This run uses the ASAP7 PDK with modified .lib files. The gates' delay, capacitance and power values were changed, so the results differ from those of the original ASAP7. The other PDK files (.lef, .gds, wire RC) are unchanged.

`config.mk`:
```
export PLATFORM = asap7
export DESIGN_NAME = as_accumulator
export DESIGN_NICKNAME = d
export VERILOG_FILES = /design/src/rtl/as_pkg.sv /design/src/rtl/as_alu_comb.sv /design/src/rtl/as_accumulator.sv
export SDC_FILE = /design/constraint.sdc
export NUM_CORES = 1
export LEC_CHECK = 0
export ABC_AREA = 1
export BC_NLDM_LIB_FILES = /design/modified/asap7sc7p5t_AO_RVT_FF_nldm_211120.lib /design/modified/asap7sc7p5t_INVBUF_RVT_FF_nldm_220122.lib /design/modified/asap7sc7p5t_OA_RVT_FF_nldm_211120.lib /design/modified/asap7sc7p5t_SIMPLE_RVT_FF_nldm_211120.lib /design/modified/asap7sc7p5t_SEQ_RVT_FF_nldm_220123.lib
export BUFFER_PORTS_ARGS = -buffer_cell BUFx4_ASAP7_75t_R
export CAP_MARGIN = 15
export CORE_ASPECT_RATIO = 1.4
export CORE_MARGIN = 1.2
export CORE_UTILIZATION = 35
export CORNER = BC
export DETAILED_ROUTE_END_ITERATION = 6
export GPL_ROUTABILITY_DRIVEN = 0
export PLACE_DENSITY = 0.54
export SETUP_SLACK_MARGIN = 50.0
export SYNTH_ARGS = -nofsm -noshare
export SYNTH_HDL_FRONTEND = slang
export SYNTH_HIERARCHICAL = 1
export SYNTH_MINIMUM_KEEP_SIZE = 0
export SYNTH_SLANG_ARGS = --single-unit
```
`constraint.sdc`:
```
# times in ps, capacitances in fF
create_clock -name clk -period 340 [get_ports clk]
set_input_delay 17 -clock clk [delete_from_list [all_inputs] [get_ports clk]]
set_output_delay 17 -clock clk [all_outputs]
set_load 2 [all_outputs]
```
`src/rtl/as_pkg.sv`:
```
// Shared encodings for the add/sub accumulator front end.
package as_pkg;

   localparam int AS_WIDTH = 4;

   localparam logic [1:0] OP_LOAD = 2'b00;
   localparam logic [1:0] OP_ADD  = 2'b01;
   localparam logic [1:0] OP_SUB  = 2'b10;
   localparam logic [1:0] OP_CLR  = 2'b11;

   localparam logic [0:0] ST_EMPTY = 1'b0;
   localparam logic [0:0] ST_FULL  = 1'b1;

endpackage

```
`src/rtl/as_alu_comb.sv`:
```
// Combinational two's-complement add/sub step applied to the running accumulator.
module as_alu_comb
   import as_pkg::*;
#(
   parameter int WIDTH = AS_WIDTH
) (
   input  logic [WIDTH-1:0] acc,
   input  logic [WIDTH-1:0] in_data,
   input  logic [1:0]       in_op,
   output logic [WIDTH-1:0] nxt_acc,
   output logic             carry,
   output logic             ovf,
   output logic             zero
);

   logic             is_sub;
   logic [WIDTH-1:0] bs;
   logic [WIDTH:0]   sum;

   // SUB is acc + ~b + 1, so carry-out reads as "no borrow"
   assign is_sub = (in_op == OP_SUB);
   assign bs     = is_sub ? ~in_data : in_data;
   assign sum    = {1'b0, acc} + {1'b0, bs} + {{WIDTH{1'b0}}, is_sub};

   always_comb begin
      nxt_acc = '0;
      carry   = 1'b0;
      ovf     = 1'b0;
      case (in_op)
         OP_LOAD: nxt_acc = in_data;
         OP_ADD, OP_SUB: begin
            nxt_acc = sum[WIDTH-1:0];
            carry   = sum[WIDTH];
            ovf     = (acc[WIDTH-1] == bs[WIDTH-1]) & (sum[WIDTH-1] != acc[WIDTH-1]);
         end
         default: nxt_acc = '0;
      endcase
   end

   assign zero = (nxt_acc == '0);

endmodule

```
`src/rtl/as_accumulator.sv`:
```
// Command-driven accumulator with a one-entry result register and valid/ready backpressure.
module as_accumulator
   import as_pkg::*;
#(
   parameter int WIDTH = AS_WIDTH,
   parameter int CNT_W = 8
) (
   input  logic             clk,
   input  logic             rst,
   input  logic             in_valid,
   output logic             in_ready,
   input  logic [1:0]       in_op,
   input  logic [WIDTH-1:0] in_data,
   output logic             out_valid,
   input  logic             out_ready,
   output logic [WIDTH-1:0] out_acc,
   output logic             out_carry,
   output logic             out_ovf,
   output logic             out_zero,
   output logic [CNT_W-1:0] out_cnt
);

   logic [0:0]       state;
   logic [WIDTH-1:0] acc;
   logic [WIDTH-1:0] nxt_acc;
   logic             nxt_carry, nxt_ovf, nxt_zero;
   logic             accept;

   as_alu_comb #(.WIDTH(WIDTH)) u_alu (
      .acc     (acc),
      .in_data (in_data),
      .in_op   (in_op),
      .nxt_acc (nxt_acc),
      .carry   (nxt_carry),
      .ovf     (nxt_ovf),
      .zero    (nxt_zero)
   );

   assign in_ready  = (state == ST_EMPTY) | out_ready;
   assign accept    = in_valid & in_ready;
   assign out_valid = (state == ST_FULL);
   // acc only changes on accept, so it doubles as the result value
   assign out_acc   = acc;

   always_ff @(posedge clk) begin
      if (rst) begin
         state     <= ST_EMPTY;
         acc       <= '0;
         out_carry <= 1'b0;
         out_ovf   <= 1'b0;
         out_zero  <= 1'b1;
         out_cnt   <= '0;
      end else if (accept) begin
         state     <= ST_FULL;
         acc       <= nxt_acc;
         out_carry <= nxt_carry;
         out_ovf   <= nxt_ovf;
         out_zero  <= nxt_zero;
         out_cnt   <= out_cnt + 1'b1;
      end else if (state == ST_FULL && out_ready) begin
         state <= ST_EMPTY;
      end
   end

endmodule

```
`asap7_excerpts/config.mk`:
```
# From asap7/config.mk (excerpt)
# The design's config.mk overrides what is set with ?=.
export DONT_USE_CELLS          = *x1p*_ASAP7* *xp*_ASAP7*
export DONT_USE_CELLS          += SDF* ICG*
export MIN_ROUTING_LAYER       ?= M2
export MIN_CLK_ROUTING_LAYER   ?= M4
export MAX_ROUTING_LAYER       ?= M7
```
`asap7_excerpts/tech.lef`:
```
# From asap7/lef/asap7_tech_1x_201209.lef (excerpt)
LAYER M2
  TYPE ROUTING ;
  DIRECTION HORIZONTAL ;
  WIDTH 0.018 ;
  PITCH 0.045 0.036 ;
END M2
LAYER M3
  TYPE ROUTING ;
  DIRECTION VERTICAL ;
  PITCH 0.036 ;
  WIDTH 0.018 ;
END M3
LAYER M4
  TYPE ROUTING ;
  DIRECTION HORIZONTAL ;
  PITCH 0.048 ;
  WIDTH 0.024 ;
END M4
LAYER M5
  TYPE ROUTING ;
  DIRECTION VERTICAL ;
  PITCH 0.048 ;
  WIDTH 0.024 ;
END M5
LAYER M6
  TYPE ROUTING ;
  DIRECTION HORIZONTAL ;
  PITCH 0.064 ;
  WIDTH 0.032 ;
END M6
LAYER M7
  TYPE ROUTING ;
  DIRECTION VERTICAL ;
  PITCH 0.064 ;
  WIDTH 0.032 ;
  TYPE ROUTING ;
  DIRECTION VERTICAL ;
END M7
# From asap7/lef/asap7sc7p5t_28_R_1x_220121a.lef (excerpt)
SITE asap7sc7p5t
  CLASS CORE ;
  SIZE 0.054 BY 0.270 ;
END asap7sc7p5t
```
`asap7_excerpts/setRC.tcl`:
```
# From asap7/setRC.tcl (excerpt)
# kohm/um and fF/um, for estimates until the routed wires are extracted.
set_layer_rc -layer M2 -resistance 4.62311E-02 -capacitance 1.84542E-01
set_layer_rc -layer M3 -resistance 3.63251E-02 -capacitance 1.53955E-01
set_layer_rc -layer M4 -resistance 2.03083E-02 -capacitance 1.89434E-01
set_layer_rc -layer M5 -resistance 1.93005E-02 -capacitance 1.71593E-01
set_layer_rc -layer M6 -resistance 1.18619E-02 -capacitance 1.76146E-01
set_layer_rc -layer M7 -resistance 1.25311E-02 -capacitance 1.47030E-01
set_wire_rc -signal -resistance 3.23151E-02 -capacitance 1.73323E-01
set_wire_rc -clock -resistance 5.13971E-02 -capacitance 1.44549E-01
```
`asap7_excerpts/modified/cells.lib`:
```
/* modified .lib (not the original values) */
/* An excerpt, not the whole library; the values are the modified ones that the flow read. Cells:
   for some kinds of gate, the type with the most total area after synthesis of run 1. Some cells of
   the worst setup path after layout of run 1 are included. Some of that path's arcs have their
   delay table, with only the index points near the path's slews and loads. Of an arc's conditions,
   only those that set its delay on the path are kept. Further tables are examples, with their first
   few index points only. All files have the units and conditions of the first. Everything else is
   left out. */
/* /design/modified/asap7sc7p5t_AO_RVT_FF_nldm_211120.lib (modified) */
library (asap7sc7p5t_AO_RVT_FF_nldm_211120) {
  delay_model : table_lookup;
  capacitive_load_unit (1,ff);
  leakage_power_unit : "1pW";
  time_unit : "1ps";
  voltage_unit : "1V";
  input_threshold_pct_fall : 50;
  input_threshold_pct_rise : 50;
  nom_voltage : 0.77;
  output_threshold_pct_fall : 50;
  output_threshold_pct_rise : 50;
  slew_lower_threshold_pct_fall : 10;
  slew_lower_threshold_pct_rise : 10;
  slew_upper_threshold_pct_fall : 90;
  slew_upper_threshold_pct_rise : 90;
  lu_table_template (delay_template_7x7_x1) {
    variable_1 : input_net_transition;
    variable_2 : total_output_net_capacitance;
  }
  power_lut_template (power_template_7x7_x1) {
    variable_1 : input_transition_time;
    variable_2 : total_output_net_capacitance;
  }
  cell (AO22x1_ASAP7_75t_R) {
    area : 0.13122;
    pin (Y) {
      direction : output;
      function : "(A1 * A2) + (B1 * B2)";
      timing () {
        related_pin : "B2";
        timing_sense : positive_unate;
        timing_type : combinational;
        when : "(!A1 * A2 * B1)";
        cell_fall (delay_template_7x7_x1) {
          index_1 ("10, 20, 40");
          index_2 ("0.72, 1.44");
          values ( \
            "19.6329, 22.1268", \
            "22.8622, 25.3181", \
            "27.963, 30.5196" \
          );
        }
      }
    }
    pin (A1) {
      direction : input;
      capacitance : 0.30719;
    }
    pin (A2) {
      direction : input;
      capacitance : 0.333809;
    }
    pin (B1) {
      direction : input;
      capacitance : 0.32522;
    }
    pin (B2) {
      direction : input;
      capacitance : 0.344935;
    }
  }
  cell (AOI21x1_ASAP7_75t_R) {
    area : 0.11664;
    leakage_power () {
      value : 128.46;
    }
    pin (Y) {
      direction : output;
      function : "(!A1 * !B) + (!A2 * !B)";
      internal_power () {
        related_pin : "B";
        when : "(!A1 * !A2)";
        rise_power (power_template_7x7_x1) {
          index_1 ("5, 10, 20");
          index_2 ("0.36, 0.72, 1.44");
          values ( \
            "0.2436, 0.247186, 0.250914", \
            "0.239501, 0.24149, 0.245", \
            "0.242684, 0.243396, 0.244673" \
          );
        }
      }
    }
    pin (A1) {
      direction : input;
      capacitance : 0.917445;
    }
    pin (A2) {
      direction : input;
      capacitance : 0.80643;
    }
    pin (B) {
      direction : input;
      capacitance : 0.918799;
    }
  }
}
/* /design/modified/asap7sc7p5t_INVBUF_RVT_FF_nldm_220122.lib (modified) */
library (asap7sc7p5t_INVBUF_RVT_FF_nldm_211120) {
  lu_table_template (delay_template_7x7_x1) {
    variable_1 : input_net_transition;
    variable_2 : total_output_net_capacitance;
  }
  cell (BUFx3_ASAP7_75t_R) {
    area : 0.08748;
    leakage_power () {
      value : 236.142;
    }
    pin (Y) {
      direction : output;
      function : "A";
      timing () {
        related_pin : "A";
        timing_sense : positive_unate;
        timing_type : combinational;
        cell_rise (delay_template_7x7_x1) {
          index_1 ("5, 10, 20");
          index_2 ("1.44, 2.88");
          values ( \
            "13.223, 15.1286", \
            "14.9657, 16.8465", \
            "18.0411, 19.9443" \
          );
        }
      }
    }
    pin (A) {
      direction : input;
      capacitance : 0.464654;
    }
  }
  cell (INVx1_ASAP7_75t_R) {
    area : 0.04374;
    leakage_power () {
      value : 39.4656;
    }
    pin (Y) {
      direction : output;
      function : "!A";
    }
    pin (A) {
      direction : input;
      capacitance : 0.451253;
    }
  }
  cell (INVx2_ASAP7_75t_R) {
    area : 0.05832;
    pin (Y) {
      direction : output;
      function : "!A";
      timing () {
        related_pin : "A";
        timing_sense : negative_unate;
        timing_type : combinational;
        cell_fall (delay_template_7x7_x1) {
          index_1 ("10, 20");
          index_2 ("1.44, 2.88, 5.76");
          values ( \
            "7.6009, 10.4724, 15.173", \
            "9.55786, 13.3901, 19.2454" \
          );
        }
      }
    }
    pin (A) {
      direction : input;
      capacitance : 0.871497;
    }
  }
}
/* /design/modified/asap7sc7p5t_OA_RVT_FF_nldm_211120.lib (modified) */
library (asap7sc7p5t_OA_RVT_FF_nldm_211120) {
  lu_table_template (delay_template_7x7_x1) {
    variable_1 : input_net_transition;
    variable_2 : total_output_net_capacitance;
  }
  cell (OA21x2_ASAP7_75t_R) {
    area : 0.10206;
    leakage_power () {
      value : 291.247;
    }
    pin (Y) {
      direction : output;
      function : "(A1 * B) + (A2 * B)";
    }
    pin (A1) {
      direction : input;
      capacitance : 0.420483;
    }
    pin (A2) {
      direction : input;
      capacitance : 0.440973;
    }
    pin (B) {
      direction : input;
      capacitance : 0.432698;
    }
  }
  cell (OAI21x1_ASAP7_75t_R) {
    area : 0.11664;
    pin (Y) {
      direction : output;
      function : "(!A1 * !A2) + (!B)";
      timing () {
        related_pin : "B";
        timing_sense : negative_unate;
        timing_type : combinational;
        when : "(!A1 * A2)";
        cell_fall (delay_template_7x7_x1) {
          index_1 ("10, 20, 40");
          index_2 ("1.44, 2.88");
          values ( \
            "13.1142, 17.2168", \
            "16.4345, 21.3268", \
            "20.7288, 27.0999" \
          );
        }
      }
    }
    pin (A1) {
      direction : input;
      capacitance : 0.842663;
    }
    pin (A2) {
      direction : input;
      capacitance : 0.733666;
    }
    pin (B) {
      direction : input;
      capacitance : 0.937645;
    }
  }
}
/* /design/modified/asap7sc7p5t_SIMPLE_RVT_FF_nldm_211120.lib (modified) */
library (asap7sc7p5t_SIMPLE_RVT_FF_nldm_250407) {
  lu_table_template (delay_template_7x7) {
    variable_1 : input_net_transition;
    variable_2 : total_output_net_capacitance;
  }
  power_lut_template (power_template_7x7) {
    variable_1 : input_transition_time;
    variable_2 : total_output_net_capacitance;
  }
  cell (AND2x2_ASAP7_75t_R) {
    area : 0.08748;
    cell_leakage_power : 130.687;
    leakage_power () {
      value : 130.687;
    }
    pin (Y) {
      direction : output;
      function : "(A * B)";
      timing () {
        related_pin : "A";
        timing_sense : positive_unate;
        timing_type : combinational;
        cell_rise (delay_template_7x7) {
          index_1 ("5, 10, 20");
          index_2 ("1.44, 2.88");
          values ( \
            "24.7751, 29.0173", \
            "26.4287, 30.6669", \
            "29.38, 33.6406" \
          );
        }
      }
    }
    pin (A) {
      direction : input;
      capacitance : 0.508974;
    }
    pin (B) {
      direction : input;
      capacitance : 0.51931;
    }
  }
  cell (FAx1_ASAP7_75t_R) {
    area : 0.20412;
    cell_leakage_power : 231.234;
    leakage_power () {
      value : 231.234;
    }
    pin (CON) {
      direction : output;
      function : "(!A * !B) + (!A * !CI) + (!B * !CI)";
    }
    pin (SN) {
      direction : output;
      function : "(A * B * !CI) + (A * !B * CI) + (!A * B * CI) + (!A * !B * !CI)";
      timing () {
        related_pin : "CON";
        timing_sense : negative_unate;
        timing_type : combinational_fall;
        when : "(A * B * !CI)";
        cell_fall (delay_template_7x7) {
          index_1 ("20, 40, 80");
          index_2 ("0.72, 1.44");
          values ( \
            "17.3718, 22.0859", \
            "21.849, 28.1782", \
            "27.2048, 35.6029" \
          );
        }
      }
    }
    pin (A) {
      direction : input;
      capacitance : 1.61419;
    }
    pin (B) {
      direction : input;
      capacitance : 1.77116;
    }
    pin (CI) {
      direction : input;
      capacitance : 1.30452;
    }
  }
  cell (NAND2x1_ASAP7_75t_R) {
    area : 0.08748;
    cell_leakage_power : 88.3576;
    leakage_power () {
      value : 88.3576;
    }
    pin (Y) {
      direction : output;
      function : "(!A) + (!B)";
    }
    pin (A) {
      direction : input;
      capacitance : 0.820025;
    }
    pin (B) {
      direction : input;
      capacitance : 0.821218;
    }
  }
  cell (NAND2x2_ASAP7_75t_R) {
    area : 0.1458;
    pin (Y) {
      direction : output;
      function : "(!A) + (!B)";
      timing () {
        related_pin : "A";
        timing_sense : negative_unate;
        timing_type : combinational;
        cell_rise (delay_template_7x7) {
          index_1 ("10, 20");
          index_2 ("1.44, 2.88");
          values ( \
            "17.3884, 21.164", \
            "22.7389, 27.2581" \
          );
        }
      }
    }
    pin (A) {
      direction : input;
      capacitance : 1.59531;
    }
    pin (B) {
      direction : input;
      capacitance : 1.68854;
    }
  }
  cell (NOR2x1_ASAP7_75t_R) {
    area : 0.08748;
    cell_leakage_power : 57.3411;
    leakage_power () {
      value : 57.3411;
    }
    pin (Y) {
      direction : output;
      function : "(!A * !B)";
      internal_power () {
        related_pin : "B";
        rise_power (power_template_7x7) {
          index_1 ("5, 10");
          index_2 ("0.72, 1.44, 2.88");
          values ( \
            "0.36715, 0.375634, 0.382459", \
            "0.357716, 0.364752, 0.374025" \
          );
        }
      }
    }
    pin (A) {
      direction : input;
      capacitance : 1.01318;
    }
    pin (B) {
      direction : input;
      capacitance : 1.0269;
    }
  }
  cell (NOR2x2_ASAP7_75t_R) {
    area : 0.1458;
    pin (Y) {
      direction : output;
      function : "(!A * !B)";
      timing () {
        related_pin : "B";
        timing_sense : negative_unate;
        timing_type : combinational;
        cell_rise (delay_template_7x7) {
          index_1 ("10, 20");
          index_2 ("1.44, 2.88");
          values ( \
            "9.64965, 12.3576", \
            "11.9422, 15.5291" \
          );
        }
      }
    }
    pin (A) {
      direction : input;
      capacitance : 1.96073;
    }
    pin (B) {
      direction : input;
      capacitance : 2.07072;
    }
  }
  cell (OR2x2_ASAP7_75t_R) {
    area : 0.08748;
    cell_leakage_power : 203.986;
    leakage_power () {
      value : 203.986;
    }
    pin (Y) {
      direction : output;
      function : "(A) + (B)";
      timing () {
        related_pin : "B";
        timing_sense : positive_unate;
        timing_type : combinational;
        cell_fall (delay_template_7x7) {
          index_1 ("5, 10, 20");
          index_2 ("1.44, 2.88");
          values ( \
            "18.6588, 21.4731", \
            "20.3731, 23.1924", \
            "23.8566, 26.6602" \
          );
        }
      }
    }
    pin (A) {
      direction : input;
      capacitance : 0.488001;
    }
    pin (B) {
      direction : input;
      capacitance : 0.486236;
    }
  }
  cell (XOR2x2_ASAP7_75t_R) {
    area : 0.16038;
    cell_leakage_power : 190.841;
    leakage_power () {
      value : 190.841;
    }
    pin (Y) {
      direction : output;
      function : "(A * !B) + (!A * B)";
      timing () {
        related_pin : "A";
        timing_sense : non_unate;
        timing_type : combinational;
        cell_rise (delay_template_7x7) {
          index_1 ("5, 10, 20");
          index_2 ("1.44, 2.88, 5.76");
          values ( \
            "37.5534, 41.7563, 48.9109", \
            "39.9389, 44.1485, 51.3016", \
            "44.0875, 48.3006, 55.4582" \
          );
        }
      }
    }
    pin (A) {
      direction : input;
      capacitance : 0.91616;
    }
    pin (B) {
      direction : input;
      capacitance : 0.995201;
    }
  }
}
/* /design/modified/asap7sc7p5t_SEQ_RVT_FF_nldm_220123.lib (modified) */
library (asap7sc7p5t_SEQ_RVT_FF_nldm_220123) {
  lu_table_template (delay_template_7x7) {
    variable_1 : input_net_transition;
    variable_2 : total_output_net_capacitance;
  }
  power_lut_template (passive_power_template_7x1) {
    variable_1 : input_transition_time;
  }
  cell (DFFHQNx1_ASAP7_75t_R) {
    area : 0.2916;
    leakage_power () {
      value : 322.494;
    }
    pin (QN) {
      direction : output;
      function : "IQN";
      timing () {
        related_pin : "CLK";
        timing_sense : non_unate;
        timing_type : rising_edge;
        cell_fall (delay_template_7x7) {
          index_1 ("10, 20");
          index_2 ("0.72, 1.44");
          values ( \
            "46.5695, 51.4976", \
            "50.3162, 55.2457" \
          );
        }
      }
    }
    pin (CLK) {
      direction : input;
      capacitance : 0.370627;
      internal_power () {
        when : "(!D * !QN)";
        fall_power (passive_power_template_7x1) {
          index_1 ("5, 10");
          values ( \
            "0.510957, 0.506832" \
          );
        }
      }
    }
    pin (D) {
      direction : input;
      capacitance : 0.441158;
    }
    ff (IQN,IQNN) {
      clocked_on : "CLK";
      next_state : "!D";
    }
  }
}
```
(results with the modified .lib)
### Yosys cells after proc, flatten, opt, wreduce, memory -nomap -nowiden

Cells that the tools add are included.

| operators by class | value |
|---|---|
| bitwise gates (word level) | 5 |
| equal/unequal tests | 4 |
| add/sub/neg operators | 3 |
| reductions and logical operators | 5 |
| multiplexer cells | 6 |

Operators with widths:

| operator | count |
|---|---|
| adder 8 x 1 -> 8 bit (second input constant) | 1 |
| case mux 4 bit (2 select lines) | 1 |
| adder 4 x 4 -> 5 bit | 1 |
| adder 5 x 1 -> 5 bit | 1 |
| logical NOT 4 bit | 1 |
| two-way mux 1 bit | 4 |
| two-way mux 4 bit | 1 |
| inverter 4 bit | 1 |
| AND 1 bit | 2 |
| equality test 2 x 1 -> 1 bit (second input constant) | 1 |
| equality test 2 bit (second input constant) | 1 |
| logical NOT 2 bit | 1 |
| nonzero test 2 bit | 1 |
| OR reduction 2 bit | 1 |
| equality test 1 bit | 1 |
| logical AND 1 bit | 1 |
| != test 1 bit | 1 |
| inverter 1 bit | 1 |
| bitwise OR 1 bit | 1 |

| storage, ports and cells | value |
|---|---|
| flip-flop bits (word level) | 16 |
| output and inout port bits | 17 |
| logic and storage cells | 29 |

### Longest topological paths before layout

Gate-level depths: netlist of run 1.

| logic depth | value |
|---|---|
| depth after elaboration | 7 |
| depth in mapped cells | 13 |
| gate-level depth less buffers | 13 |

### Modules after synthesis

The synthesis of run 1 kept the hierarchy.

By module, submodules not included:

| module | instances | cells an instance | area an instance (µm²) | seq. area each (µm²) |
|---|---|---|---|---|
| as_accumulator | 1 | 94 | 12.291 | 4.666 |
| as_alu_comb | 1 | 75 | 7.465 | 0.000 |

### Worst setup path after synthesis of run 1

No wires, ideal clock.

| timing path | value |
|---|---|
| path type | reg2reg |
| start point | register acc[0], in the netlist out_acc[0] |
| end point | register out_zero |
| buffers on the path | 1 |
| library setup time | 20.8 ps |
| slack | 30.1 ps |
| arrival time | 289.1 ps |
| cell stages (with the launch flop) | 14 |
| data required time | 319.2 ps |
| cells stage by stage | DFFHQNx1 > INVx1 > INVx1 > NAND2x1 > OAI21x1 > FAx1 > AO22x1 > BUFx2 > OR2x2 > AOI211x1 > INVx1 > NOR2x2 > AO21x1 > AO21x1 |

| between the ends | value |
|---|---|
| word-level cells in the longest chain between the ends | 4 |

Ends and longest elaborated chain:

| item | RTL line | text |
|---|---|---|
| start: declaration | as_accumulator.sv:24 | `logic [WIDTH-1:0] acc;` |
| start signal: assignment | as_accumulator.sv:55 | `acc <= nxt_acc;` |
| adder 4 x 4 -> 5 bit | as_alu_comb.sv:23 | `assign sum = {1'b0, acc} + {1'b0, bs} + {{WIDTH{1'b0}}, is_sub};` |
| adder 5 x 1 -> 5 bit | as_alu_comb.sv:23 |  |
| case mux 4 bit (2 select lines) | as_alu_comb.sv:29 | `case (in_op)` |
| named net nxt_acc[1] | as_accumulator.sv:25 | `logic [WIDTH-1:0] nxt_acc;` |
| logical NOT 4 bit | as_alu_comb.sv:40 | `assign zero = (nxt_acc == '0);` |
| named net nxt_zero | as_accumulator.sv:26 | `logic nxt_carry, nxt_ovf, nxt_zero;` |
| end signal: assignment | as_accumulator.sv:58 | `out_zero <= nxt_zero;` |
| end: declaration | as_accumulator.sv:19 | `output logic out_zero,` |

The timed path passes the listed nets, and every way through them passes these cells.
A chain may end at the register's enable or synchronous reset.

### Final worst setup path of run 1

Same ends and word-level chain as after synthesis.

### Use of the excerpt's cells after synthesis of run 1

Instances and area:

| cell type | count | area (µm²) |
|---|---|---|
| DFFHQNx1 | 16 | 4.666 |
| AOI21x1 | 14 | 1.633 |
| NOR2x1 | 18 | 1.575 |
| OA21x2 | 14 | 1.429 |
| INVx1 | 30 | 1.312 |
| NAND2x1 | 10 | 0.875 |
| BUFx3 | 9 | 0.787 |
| NAND2x2 | 4 | 0.583 |
| OAI21x1 | 5 | 0.583 |
| XOR2x2 | 3 | 0.481 |
| NOR2x2 | 3 | 0.437 |
| INVx2 | 7 | 0.408 |
| AO22x1 | 2 | 0.262 |
| FAx1 | 1 | 0.204 |
| AND2x2 | 2 | 0.175 |
| OR2x2 | 1 | 0.087 |
| types not in the excerpt (14) | 30 | 4.257 |
| all cells | 169 | 19.756 |

### Cell delays on the worst setup path of the routed design of run 1

Loads are pin plus wire capacitance. Wire resistance can move a delay away from a plain table lookup.

| launch | value |
|---|---|
| path type | reg2reg |
| clock arrival at the launching flip-flop | 33.0 ps |

Arcs:

| cell type | pins | edge in and out | wire delay to the input (ps) | input transition (ps) | output load (fF) | cell delay (ps) | output arrival (ps) |
|---|---|---|---|---|---|---|---|
| DFFHQNx1 | CLK to QN | rise to fall | 0.0 | 17.7 | 1.08 | 51.9 | 84.8 |
| INVx2 | A to Y | fall to rise | 0.1 | 20.6 | 2.91 | 15.5 | 100.4 |
| INVx2 | A to Y | rise to fall | 0.2 | 18.8 | 1.60 | 9.7 | 110.3 |
| NAND2x2 | A to Y | fall to rise | 0.1 | 11.5 | 1.05 | 17.1 | 127.5 |
| OAI21x1 | B to Y | rise to fall | 0.1 | 17.4 | 2.33 | 18.4 | 146.0 |
| FAx1 | CI to CON | fall to rise | 0.1 | 23.5 | 1.23 | 34.3 | 180.5 |
| FAx1 | CON to SN | rise to fall | 0.0 | 50.2 | 0.40 | 20.2 | 200.7 |
| AO22x1 | B2 to Y | fall to fall | 0.0 | 30.2 | 0.98 | 26.3 | 227.0 |
| OR2x2 | B to Y | fall to fall | 0.0 | 10.2 | 0.78 | 19.1 | 246.2 |
| AOI211x1 | B to Y | fall to rise | 0.1 | 7.2 | 0.93 | 11.3 | 257.6 |
| INVx2 | A to Y | rise to fall | 0.1 | 17.8 | 2.09 | 10.7 | 268.4 |
| NOR2x2 | B to Y | fall to rise | 0.1 | 13.1 | 0.50 | 8.4 | 276.9 |
| AO21x1 | A1 to Y | rise to rise | 0.0 | 10.2 | 0.50 | 13.3 | 290.2 |
| AO21x1 | B to Y | rise to rise | 0.0 | 7.3 | 0.54 | 11.1 | 301.3 |

| end of the path | value |
|---|---|
| arrival time | 301.4 ps |
| data required time | 365.4 ps |
| slack | 64.0 ps |

(results with the modified .lib)
==> results.md, run 1 <==
- # IOs: 27
- First-pass GRT wire length: 560 um
- DIE AREA: 98.8 um^2
- Worst-Margin Slew: between 90 and 100 ps
- Routed via count: between 1k and 1.5k
- Maximum buffer depth of the clock tree: 2
- Min-delay src: in_valid
- 1st-iter DRT viols: 20
- Most frequent cells in the layout: INVx1 (27), BUFx4 (26), NOR2x1 (18)
- Drt via density: 4.90
- Sequential area share after synthesis: 23.6%
- Worst Path Required: 365 ps
- Synth Area per Inst: around 0.12 um^2
- H-tree Lvls: 1
- Delay-heaviest family, CP: compound AO/OA/AOI/OAI gates
- Placed insts: about 240
- Yosys top cell by area: DFFHQNx1
- Synthesized flop and latch total: 16
- Lkg Pwr: between 20 and 25 nW
- Wire per inst: approximately 1.3 um
- Total Routing Usage GR: 4.39%
- Critical path endpoint category: flop
- Worst r2r src: out_acc[0]$_SDFFE_PP0P_
- Unrepaired setup endpoints after global routing: false
- Non-filler instance count after layout: 250
- Worst-path clk slew: 18 ps
- Fin nets: 199
- Final hold vios: 0
- Final Critical Period: around 280 ps
- Largest net degree at the start of global routing: 12
- Total congestion overflow: 0
- Core area: around 54 um^2
- Vias in the first global route: between 1k and 1.5k
- DRC Markers: 0
- Worst-skew pair later-pin latency: ~33 ps
- Syn_nets: 180
- Warnings, synthesis: 33
- Area Growth Syn to Fin: 17.7%
- Startpoint types: flop
- Clk sinks: 16
- Initial Util: 36.5%
- Die H: between 10 and 15 um
- Worst path cell trace: INVx2 > INVx2 > NAND2x2 > OAI21x1 > FAx1 > AO22x1 > OR2x2 > AOI211x1 > INVx2 > NOR2x2 > AO21x1 > AO21x1
- Outcome: finished clean
- Worst Hold Class: in -> reg
- CP peak stage delay: approximately 55 ps
- Maxcap violations: 0
- CP max-delay cell: FAx1
- Diodes inserted: 0
- Post-synthesis cell count: 169
- Clk_skew: ~2 ps
- Critical Path Start: out_acc[0]$_SDFFE_PP0P_
- Power Dens Cells: 6020 nW/um^2
- Library cells used by synthesis: 30
- Die Wd: a little under 9 um
- Synth Cell Area: approximately 20 um^2
- Critical path data arrival time: around 300 ps
- Share of the synthesized area in the top cell type: a little under a quarter
- Most common cell after layout, fill and taps aside: INVx1
- Pwr Total: 0.000140 W
- Num CTS Buffers: 3
- Setup TNS: 0 ps
- DRT Pass-1 Iters: 2
- Critical path fanouts, max: 4
- Period utilisation layout: 81.2%
- Slew margin rel.: 71.3%
- Row count: 32
- Peak supply drop: 0.931 mV
- Share of cells above drive strength 1: 43.5%
- Max Slew Vio Count: 0
- CTS tree: done
- Worst Path Class, Setup: reg -> reg
- CTS root buf: BUFx2
- CP most frequent cell: INVx2
- Final setup violation count: 0
- Final wirelength: between 300 and 400 um
- Antenna viol nets, final: 0
- Buf/Inv on CP: 3
- IO buf count: 26
- HPWL Detailed: approximately 280 um
- Top cells by area, synth: DFFHQNx1 (24%), AOI21x1 (8.3%), NOR2x1 (8.0%)
- Max Freq: approximately 3600 MHz
cell type report:
cell class	count	area (um^2)
clock buffers	3	0.219
well taps	64	1.87
flip-flops and latches	16	4.67
inverters	42	2.25
multi-input cells	95	11.3
fillers	322	30.9
repair buffers	30	2.99
report_power, final:
group	total, W	internal [W]	switching, W
sequential	0.0000547	0.0000528	0.00000180
combinational	0.0000577	0.0000252	0.0000325
clock	0.0000275	0.0000107	0.0000168
stage by stage:
step / hold WS, ps / area [um^2] / setup WS [ps] / utilization, %
after detailed placement: 36.3 / 22.7 / 45.6 / 42.0
final: 7.05 / 23.3 / 64.0 / 43.0
after floorplan: 28.1 / 19.8 / 40.1 / -
after CTS: 6.21 / 23.0 / 50.4 / 42.5
after global placement: 36.5 / 22.7 / 51.1 / 42.0
after global routing: 5.03 / 23.3 / 49.2 / 43.0
synthesized netlist by cell type:
library cell,count
AND2x2,2
AND3x1,1
AO21x1,5
AO22x1,2
AO31x2,4
AOI211x1,3
AOI21x1,14
AOI221x1,1
BUFx12f,2
BUFx2,5
BUFx3,9
DFFHQNx1,16
FAx1,1
INVx1,30
INVx2,7
INVx3,2
INVx4,1
INVx5,1
INVx8,1
NAND2x1,10
NAND2x2,4
NOR2x1,18
NOR2x2,3
NOR3x1,2
NOR3x2,1
OA21x2,14
OAI21x1,5
OR2x2,1
OR3x1,1
XOR2x2,3
logic make-up after synthesis:
family / count (synthesis) / share of synthesized area [%]
adder cells (fa/ha/maj): 1 / 1.03
flip-flops: 16 / 23.6
AO/OA/AOI/OAI: 48 / 30.4
AND/OR/NAND/NOR: 43 / 22.9
buffers and inverters: 58 / 19.6
XOR/XNOR: 3 / 2.44
sequential cells by signal, summed over array words and instances (netlist names):
name and count:
out_valid 1, out_acc 4, out_cnt 8, out_ovf 1, out_zero 1, out_carry 1
final timing paths:
check | endpoint | slack [ps] | cells after the start
setup reg to reg | out_zero$_SDFFE_PP1P_ | 64 | 12
setup / recovery | out_zero$_SDFFE_PP1P_ | 64 | 12
hold reg to reg | out_cnt[5]$_SDFFE_PP0P_ | 51 | 1
hold / removal | out_valid$_SDFFE_PP0P_ | 7 | 2
layer usage:
metal  global-route usage, %  part of all wire, %  wire length (um)  vias up
M1                         -                    -                 -      544
M2                      7.65                   35               111      632
M3                      10.1                   55               175       36
M4                     0.953                  5.3                17       13
M5                      2.47                  4.4                14        0
M6                         0                    0                 0        0
M7                         0                    0                 0        -
what timing repair did:
action                                 4_1_cts  5_1_grt
resized for setup                            0        1
endpoints found under the hold margin        3        0
hold buffers                                 1        0
setup buffers                                0        2
setup endpoints to repair                    0        1
worst register-to-register path: cells and delay by family (launching register included):
family / cells / stage delay (ps)
AOI/OAI and AO/OA: 5 / 81
buffers and inverters: 3 / 36
DFF: 1 / 52
and+or+nand+nor: 3 / 45
adders and majority gates: 1 / 55
Note: power is estimated with default switching activity, not from simulation.
==> run 2, diff against run 1 <==
Settings changed: ABC_AREA 1 to 0, PLACE_DENSITY 0.54 to 0.55.
Clock period 340 ps to 230 ps, I/O delays scaled along.
(results with the modified .lib)
==> results.md, run 2 <==
- Outcome: finished, violations left
- Failing checks: negative setup slack
- HPWL Detailed: 347 um (+24%)
- Post-synthesis cell count: 178 (+5.3%)
- Top cells by area, synth: DFFHQNx1 (22%), AO21x1 (5.0%), OR2x2 (5.0%)
- Die Wd: 8.97 um (+2.5%)
- Synth Cell Area: 21.1 um^2 (+6.9%)
- Final hold vios: 0 (unchanged)
- Library cells used by synthesis: 41 (+37%)
- Startpoint types: flop
- Total congestion overflow: 0 (unchanged)
- Worst Path Required: 257 ps (-109 ps)
- Clk_skew: 2.12 ps (+0.124 ps)
- Final Critical Period: 344 ps (+68.3 ps)
- Final wirelength: 430 um (+35%)
- M3 WL: 251 um (+43%)
- Comb power frac: 48.0% (+6.7 points)
- Warnings, synthesis: 33 (unchanged)
- Wire per inst: 1.43 um (+12%)
- DIE AREA: 104 um^2 (+5.2%)
- Layout Utilization: 50.3% (+7.3 points)
- Routed via count: 1630 (+33%)
- Slew margin rel.: 84.2% (+13 points)
- Worst Hold Class: in -> reg
- Core area: 57.7 um^2 (+6.7%)
- Unrepaired setup endpoints after global routing: true
- Maxcap violations: 0 (unchanged)
- Vias in the first global route: 1629 (+19%)
- Antenna viol nets, final: 0 (unchanged)
- H-tree Lvls: 1 (unchanged)
- Max Freq: 2900 MHz (-20%)
- CTS root buf: BUFx2
- Worst-path clk slew: 20 ps (+3 ps)
- M4 Usage GRT: 0.601% (-0.35 points)
- Share of cells above drive strength 1: 66.7% (+23 points)
- Row count: 33 (+3.1%)
- Critical path fanouts, max: 3 (-1)
- Critical path endpoint category: flop
- Most frequent cell after synthesis: INVx1
- IO buf count: 26 (unchanged)
- Syn_nets: 189 (+5.0%)
- Wire length on M2: 148 um (+33%)
- Clk sinks: 16 (unchanged)
- Biggest register: out_cnt
- Largest net degree at the start of global routing: 13 (+1)
- Fin nets: 246 (+24%)
- Placed insts: 268 (+9.8%)
- Worst setup margin: -114 ps (-178 ps)
- Drt via density: 5.43 (+11%)
- Share of the synthesized area in the top cell type: 22.1% (-1.5 points)
- Synthesized flop and latch total: 16 (unchanged)
- Most common cell after layout, fill and taps aside: BUFx3
- Final setup violation count: 6 (+6)
- DRT Pass-1 Iters: 2 (unchanged)
- Post-synth top flop: DFFHQNx1
- Worst Path Class, Setup: reg -> reg
- # IOs: 27 (unchanged)
- Peak supply drop: 1.84 mV (+97%)
- Power Dens Cells: 8850 nW/um^2 (+47%)
- DRC Markers: 0 (unchanged)
- Reg power frac: 31.6% (-7.5 points)
- Initial Util: 36.6% (+0.087 points)
- Net switching power: 0.0000838 W (+64%)
- Max Slew Vio Count: 0 (unchanged)
- Diodes inserted: 0 (unchanged)
- Worst-Margin Slew: 50.7 ps (-41.2 ps)
- Routed wl M4: 14 um (-18%)
- Total Routing Usage GR: 5.16% (+0.78 points)
- Sequential area share after synthesis: 22.1% (-1.5 points)
- Yosys top cell by area: DFFHQNx1
- Num CTS Buffers: 3 (unchanged)
- Lkg Pwr: 37.7 nW (+70%)
- GR Util M2: 9.31% (+1.7 points)
- 1st-iter DRT viols: 23 (+15%)
- GRT busiest layer: M3
- Internal power: 0.000173 W (+95%)
- Area Growth Syn to Fin: 37.5%
- Ys async rst share: 0% (unchanged)
- M3 usage: 12.4% (+2.3 points)
- CTS tree: done
- Period utilisation layout: 150% (+69 points)
- Synth Area per Inst: 0.119 um^2 (+1.5%)
- Non-filler instance count after layout: 300 (+20%)
- Commonest cells in the netlist: INVx1 (22), DFFHQNx1 (16), AO21x1 (12), OR2x2 (12), BUFx2 (9)
- Max reg flops: 8 (unchanged)
- Setup TNS: -475 ps (-475 ps)
- Maximum buffer depth of the clock tree: 2 (unchanged)
- First-pass GRT wire length: 705 um (+26%)
- Most frequent cells in the layout: BUFx3 (45), BUFx4 (26), INVx1 (18)
- Critical path data arrival time: 371 ps (+70 ps)
- Worst-skew pair later-pin latency: 34 ps (about the same)
- Sw frac: 32.6% (-3.9 points)
- Die H: 11.6 um (+2.7%)
- Clk network pwr share: 20.4% (+0.7 points)
- Fill cell count: 309 (-4.0%)
## run 2: changes by cell type after synthesis, sizes merged, moves of 11 or more
cell / previous run / this run
AOI21: 14 / 1
BUF: 16 / 27
INV: 42 / 27
NOR2: 21 / 2
OR2: 1 / 12
## run 2: path summary, 6_finish.rpt
check / slack (ps) / endpoint / startpoint / depth (start not counted)
max: -114 / out_zero$_SDFFE_PP1P_ / out_acc[0]$_SDFFE_PP0P_ / 13
min: 7 / out_valid$_SDFFE_PP0P_ / in_valid / 4
max reg2reg: -114 / out_zero$_SDFFE_PP1P_ / out_acc[0]$_SDFFE_PP0P_ / 13
min reg2reg: 65 / out_zero$_SDFFE_PP1P_ / out_zero$_SDFFE_PP1P_ / 2
## run 2: cell families (layout without fill, tap and decap cells)
kind of cell / after synthesis / after routing / synth area share (%)
flip-flops: 16 / 16 / 22.1
XOR/XNOR: 4 / 4 / 3.04
buffers and inverters: 54 / 110 / 19.9
AO/OA/AOI/OAI: 43 / 43 / 24.4
AND/OR/NAND/NOR: 59 / 59 / 29.0
adder cells (fa/ha/maj): 2 / 2 / 1.59
## run 2: area by class of cell
| class | instances | area, um^2 | area share, % |
|---|---|---|---|
| inverter | 27 | 1.37 | 4.72 |
| sequential | 16 | 4.72 | 16.3 |
| clock buffer | 4 | 0.335 | 1.15 |
| multi-input combinational | 108 | 13.2 | 45.3 |
| timing repair buffer | 79 | 7.54 | 26.0 |
| tap | 66 | 1.92 | 6.63 |
## run 2: critical path, stage by stage, from the launching register on
cell and delay, ps:
DFFHQNx1 51, INVx2 13, NAND2x2 12, OA31x2 32
FAx1 25, BUFx3 23, XNOR2x2 41, AND3x1 20
AO21x1 16, AO22x2 21, NOR3x1 10, AND4x2 41
OR2x2 17, AO21x1 12
## run 2: through the flow
stage / cell area [um^2] / hold WS [ps] / total power (W) / setup slack, ps
CTS: 27.6 / 5.86 / 0.000254 / -118
detailed placement: 25.4 / 26.1 / 0.000189 / -137
global placement: 25.4 / 25.2 / 0.000187 / -130
global route: 29.0 / 5.96 / 0.000267 / -124
floorplan: 21.8 / 10.6 / 0.000171 / -144
finish: 29.0 / 6.51 / 0.000257 / -114
## run 2: timing repair
item | CTS | global route
hold endpoints to repair | 2 | 0
hold buffers | 3 | 0
gates resized for setup | 5 | 10
setup buffers | 17 | 8
pin swaps | 23 | 24
endpoints found under the setup margin | 14 | 14
## run 2: routing by layer
metal / up-vias / part of all wire, %
M5: 0 / 3.7
M7: - / 0
M4: 15 / 3.3
M6: 0 / 0
M2: 864 / 34
M1: 697 / -
M3: 54 / 58
## run 2: power by group through the flow
stage	sequential [W]	combinational (W)	clock (W)
after floorplan	0.0000828	0.0000877	0
after global placement	0.0000849	0.000102	0
after detailed placement	0.0000850	0.000104	0
after CTS	0.0000812	0.000119	0.0000534
after global routing	0.0000815	0.000130	0.0000558
final	0.0000812	0.000123	0.0000524
==> run 3, diff against run 2 <==
Settings changed: CORE_ASPECT_RATIO 1.4 to default, MAX_ROUTING_LAYER from default to M5.
(results with the modified .lib)
==> results.md, run 3 (synthesized netlist as in run 2, its figures left out) <==
- DRT Pass-1 Iters: 3 (+1)
- Routed via count: 1670 (+2.5%)
- Final setup violation count: 6 (unchanged)
- Biggest register: out_cnt
- Row count: 28 (-15%)
- Storage cell area: 4.69 um^2 (-0.62%)
- Hold Path Depth: 4 (unchanged)
- Max reg flops: 8 (unchanged)
- Worst-Margin Slew: 73.9 ps (+23.2 ps)
- Die Wd: 10.2 um (+13%)
- Startpoint types: flop
- DRC Markers: 0 (unchanged)
- DIE AREA: 103 um^2 (-0.51%)
- Num CTS Buffers: 3 (unchanged)
- Critical path fanouts, max: 3 (unchanged)
- Fin nets: 244 (-0.81%)
- Reg power frac: 31.1% (-0.5 points)
- FF-to-FF End: out_zero$_SDFFE_PP1P_
- CP most frequent cell: AO21x1
- Most common cell after layout, fill and taps aside: BUFx3
- Hold EP: out_valid$_SDFFE_PP0P_
- Sw frac: 32.2% (-0.38 points)
- Largest net degree at the start of global routing: 14 (+1)
- Unrepaired setup endpoints after global routing: true
- Worst-path clk slew: 21 ps (about the same)
- Net switching power: 0.0000844 W (+0.64%)
- H-tree Lvls: 1 (unchanged)
- Most frequent cells in the layout: BUFx3 (42), BUFx4 (26), INVx1 (18)
- Failing checks: negative setup slack
- 1st-iter DRT viols: 10 (-57%)
- R2r setup slk: -123 ps (-9 ps)
- HPWL Detailed: 325 um (-6.4%)
- Outcome: finished, violations left
- Drt via density: 5.80 (+6.7%)
- # IOs: 27 (unchanged)
- Critical path data arrival time: 377 ps (+6 ps)
- Die H: 10.2 um (-12%)
- Place WS: -138 ps (-1.36 ps)
- CTS root buf: BUFx2
- Vias in the first global route: 1670 (+2.5%)
- Clk sinks: 16 (unchanged)
- Worst Path Required: 255 ps (-2 ps)
- Maximum buffer depth of the clock tree: 2 (unchanged)
- Pwr Total: 0.000262 W (+1.8%)
- Worst Path Class, Setup: reg -> reg
- Clk network pwr share: 20.0% (-0.4 points)
- Clk_skew: 2.60 ps (+0.477 ps)
- CTS tree: done
- Layout Utilization: 48.3% (-2.1 points)
- Final hold vios: 0 (unchanged)
- Area Growth Syn to Fin: 33.3%
- CP peak stage delay: 53 ps (about the same)
- Worst-skew pair later-pin latency: 34 ps (about the same)
- CP max-delay cell: DFFHQNx1
- Max Freq: 2830 MHz (-2.4%)
- Worst setup margin: -123 ps (-8.53 ps)
- Worst path cell trace: INVx2 > NAND2x2 > OA31x2 > FAx1 > BUFx3 > XNOR2x2 > AND3x1 > AO21x1 > AO22x2 > NOR3x1 > AND4x2 > OR2x2 > AO21x1
- Maxcap violations: 0 (unchanged)
- Total congestion overflow: 0 (unchanged)
- Total Routing Usage GR: 6.83% (+1.7 points)
- Min-delay src: in_valid
- Period utilisation layout: 153% (+3.7 points)
- Critical path endpoint category: flop
- Final wirelength: 427 um (-0.70%)
- First-pass GRT wire length: 704 um (-0.14%)
- Wire per inst: 1.48 um (+3.4%)
- Antenna viol nets, final: 0 (unchanged)
- Diodes inserted: 0 (unchanged)
- Multi-input logic area: 12.7 um^2 (-3.2%)
- Internal power: 0.000177 W (+2.4%)
- Worst Hold Class: in -> reg
- Power Dens Cells: 9290 nW/um^2 (+5.0%)
- WHS: 8.36 ps (+1.86 ps)
- Core area: 58.4 um^2 (+1.1%)
- Lkg Pwr: 36.2 nW (-3.8%)
- Final Critical Period: 353 ps (+8.53 ps)
- Initial Util: 36.2% (-0.40 points)
- Max Slew Vio Count: 0 (unchanged)
- Worst r2r src: out_acc[0]$_SDFFE_PP0P_
- Reg2Reg Depth: 13 (unchanged)
- Comb power frac: 49.0% (+1.0 points)
- Setup TNS: -560 ps (-85.2 ps)
- IO buf count: 26 (unchanged)
- Fill cell count: 321 (+3.9%)
- Slew margin rel.: 76.9% (-7.3 points)
- Share of cells above drive strength 1: 64.2% (-2.4 points)
- Peak supply drop: 1.64 mV (-11%)
run 3: per-stage QoR:
step                instances  instance area (um^2)
floorplan                 178                  21.8
global placement          260                  25.3
detailed placement        260                  25.3
CTS                       283                  27.6
global route              288                  28.2
finish                    288                  28.2
run 3: final cells by class:
class | count | share of cell area, %
Tap cell | 56 | 5.80
Clock buffer | 4 | 1.19
Sequential cell | 16 | 16.7
Inverter | 27 | 4.81
Multi-Input combinational cell | 108 | 45.2
Timing Repair Buffer | 77 | 26.3
run 3: worst max-delay path by stage:
stage	start	to	slack [ps]	depth (start not counted)
2_1_floorplan	out_acc[0]$_SDFFE_PP0P_	out_zero$_SDFFE_PP1P_	-144	13
3_3_place_gp	out_acc[0]$_SDFFE_PP0P_	out_zero$_SDFFE_PP1P_	-130	12
3_5_place_dp	out_acc[0]$_SDFFE_PP0P_	out_zero$_SDFFE_PP1P_	-138	12
4_1_cts	out_acc[0]$_SDFFE_PP0P_	out_zero$_SDFFE_PP1P_	-122	13
5_1_grt	out_acc[0]$_SDFFE_PP0P_	out_zero$_SDFFE_PP1P_	-134	13
6_report	out_acc[0]$_SDFFE_PP0P_	out_zero$_SDFFE_PP1P_	-123	13
run 3: per-layer routing:
layer | routed length, um | global-route usage, %
M6 | 0 | -
M7 | 0 | -
M4 | 15 | 0.641
M5 | 18 | 1.96
M3 | 234 | 12.2
M2 | 159 | 10.3
run 3: power groups by stage:
stage	Sequential [W]	Clock (W)	Combinational, W
finish	0.0000812	0.0000523	0.000128
global route	0.0000815	0.0000560	0.000135
CTS	0.0000812	0.0000538	0.000123
detailed placement	0.0000849	0	0.000106
global placement	0.0000849	0	0.000105
floorplan	0.0000828	0	0.0000877
run 3: repair_timing:
action,in CTS,in global routing
endpoints found under the setup margin,14,12
resized for setup,8,3
hold buffers,3,0
setup buffers,16,5
pin swaps,15,8
hold endpoints to repair,2,0
run 3: critical path, delay by kind of cell (launching register included):
family | cells | cell delay, ps
XOR/XNOR | 1 | 41
buffers and inverters | 2 | 38
flip-flops | 1 | 53
adder cells (fa/ha/maj) | 1 | 25
AND/OR/NAND/NOR | 5 | 102
AO/OA/AOI/OAI | 4 | 83
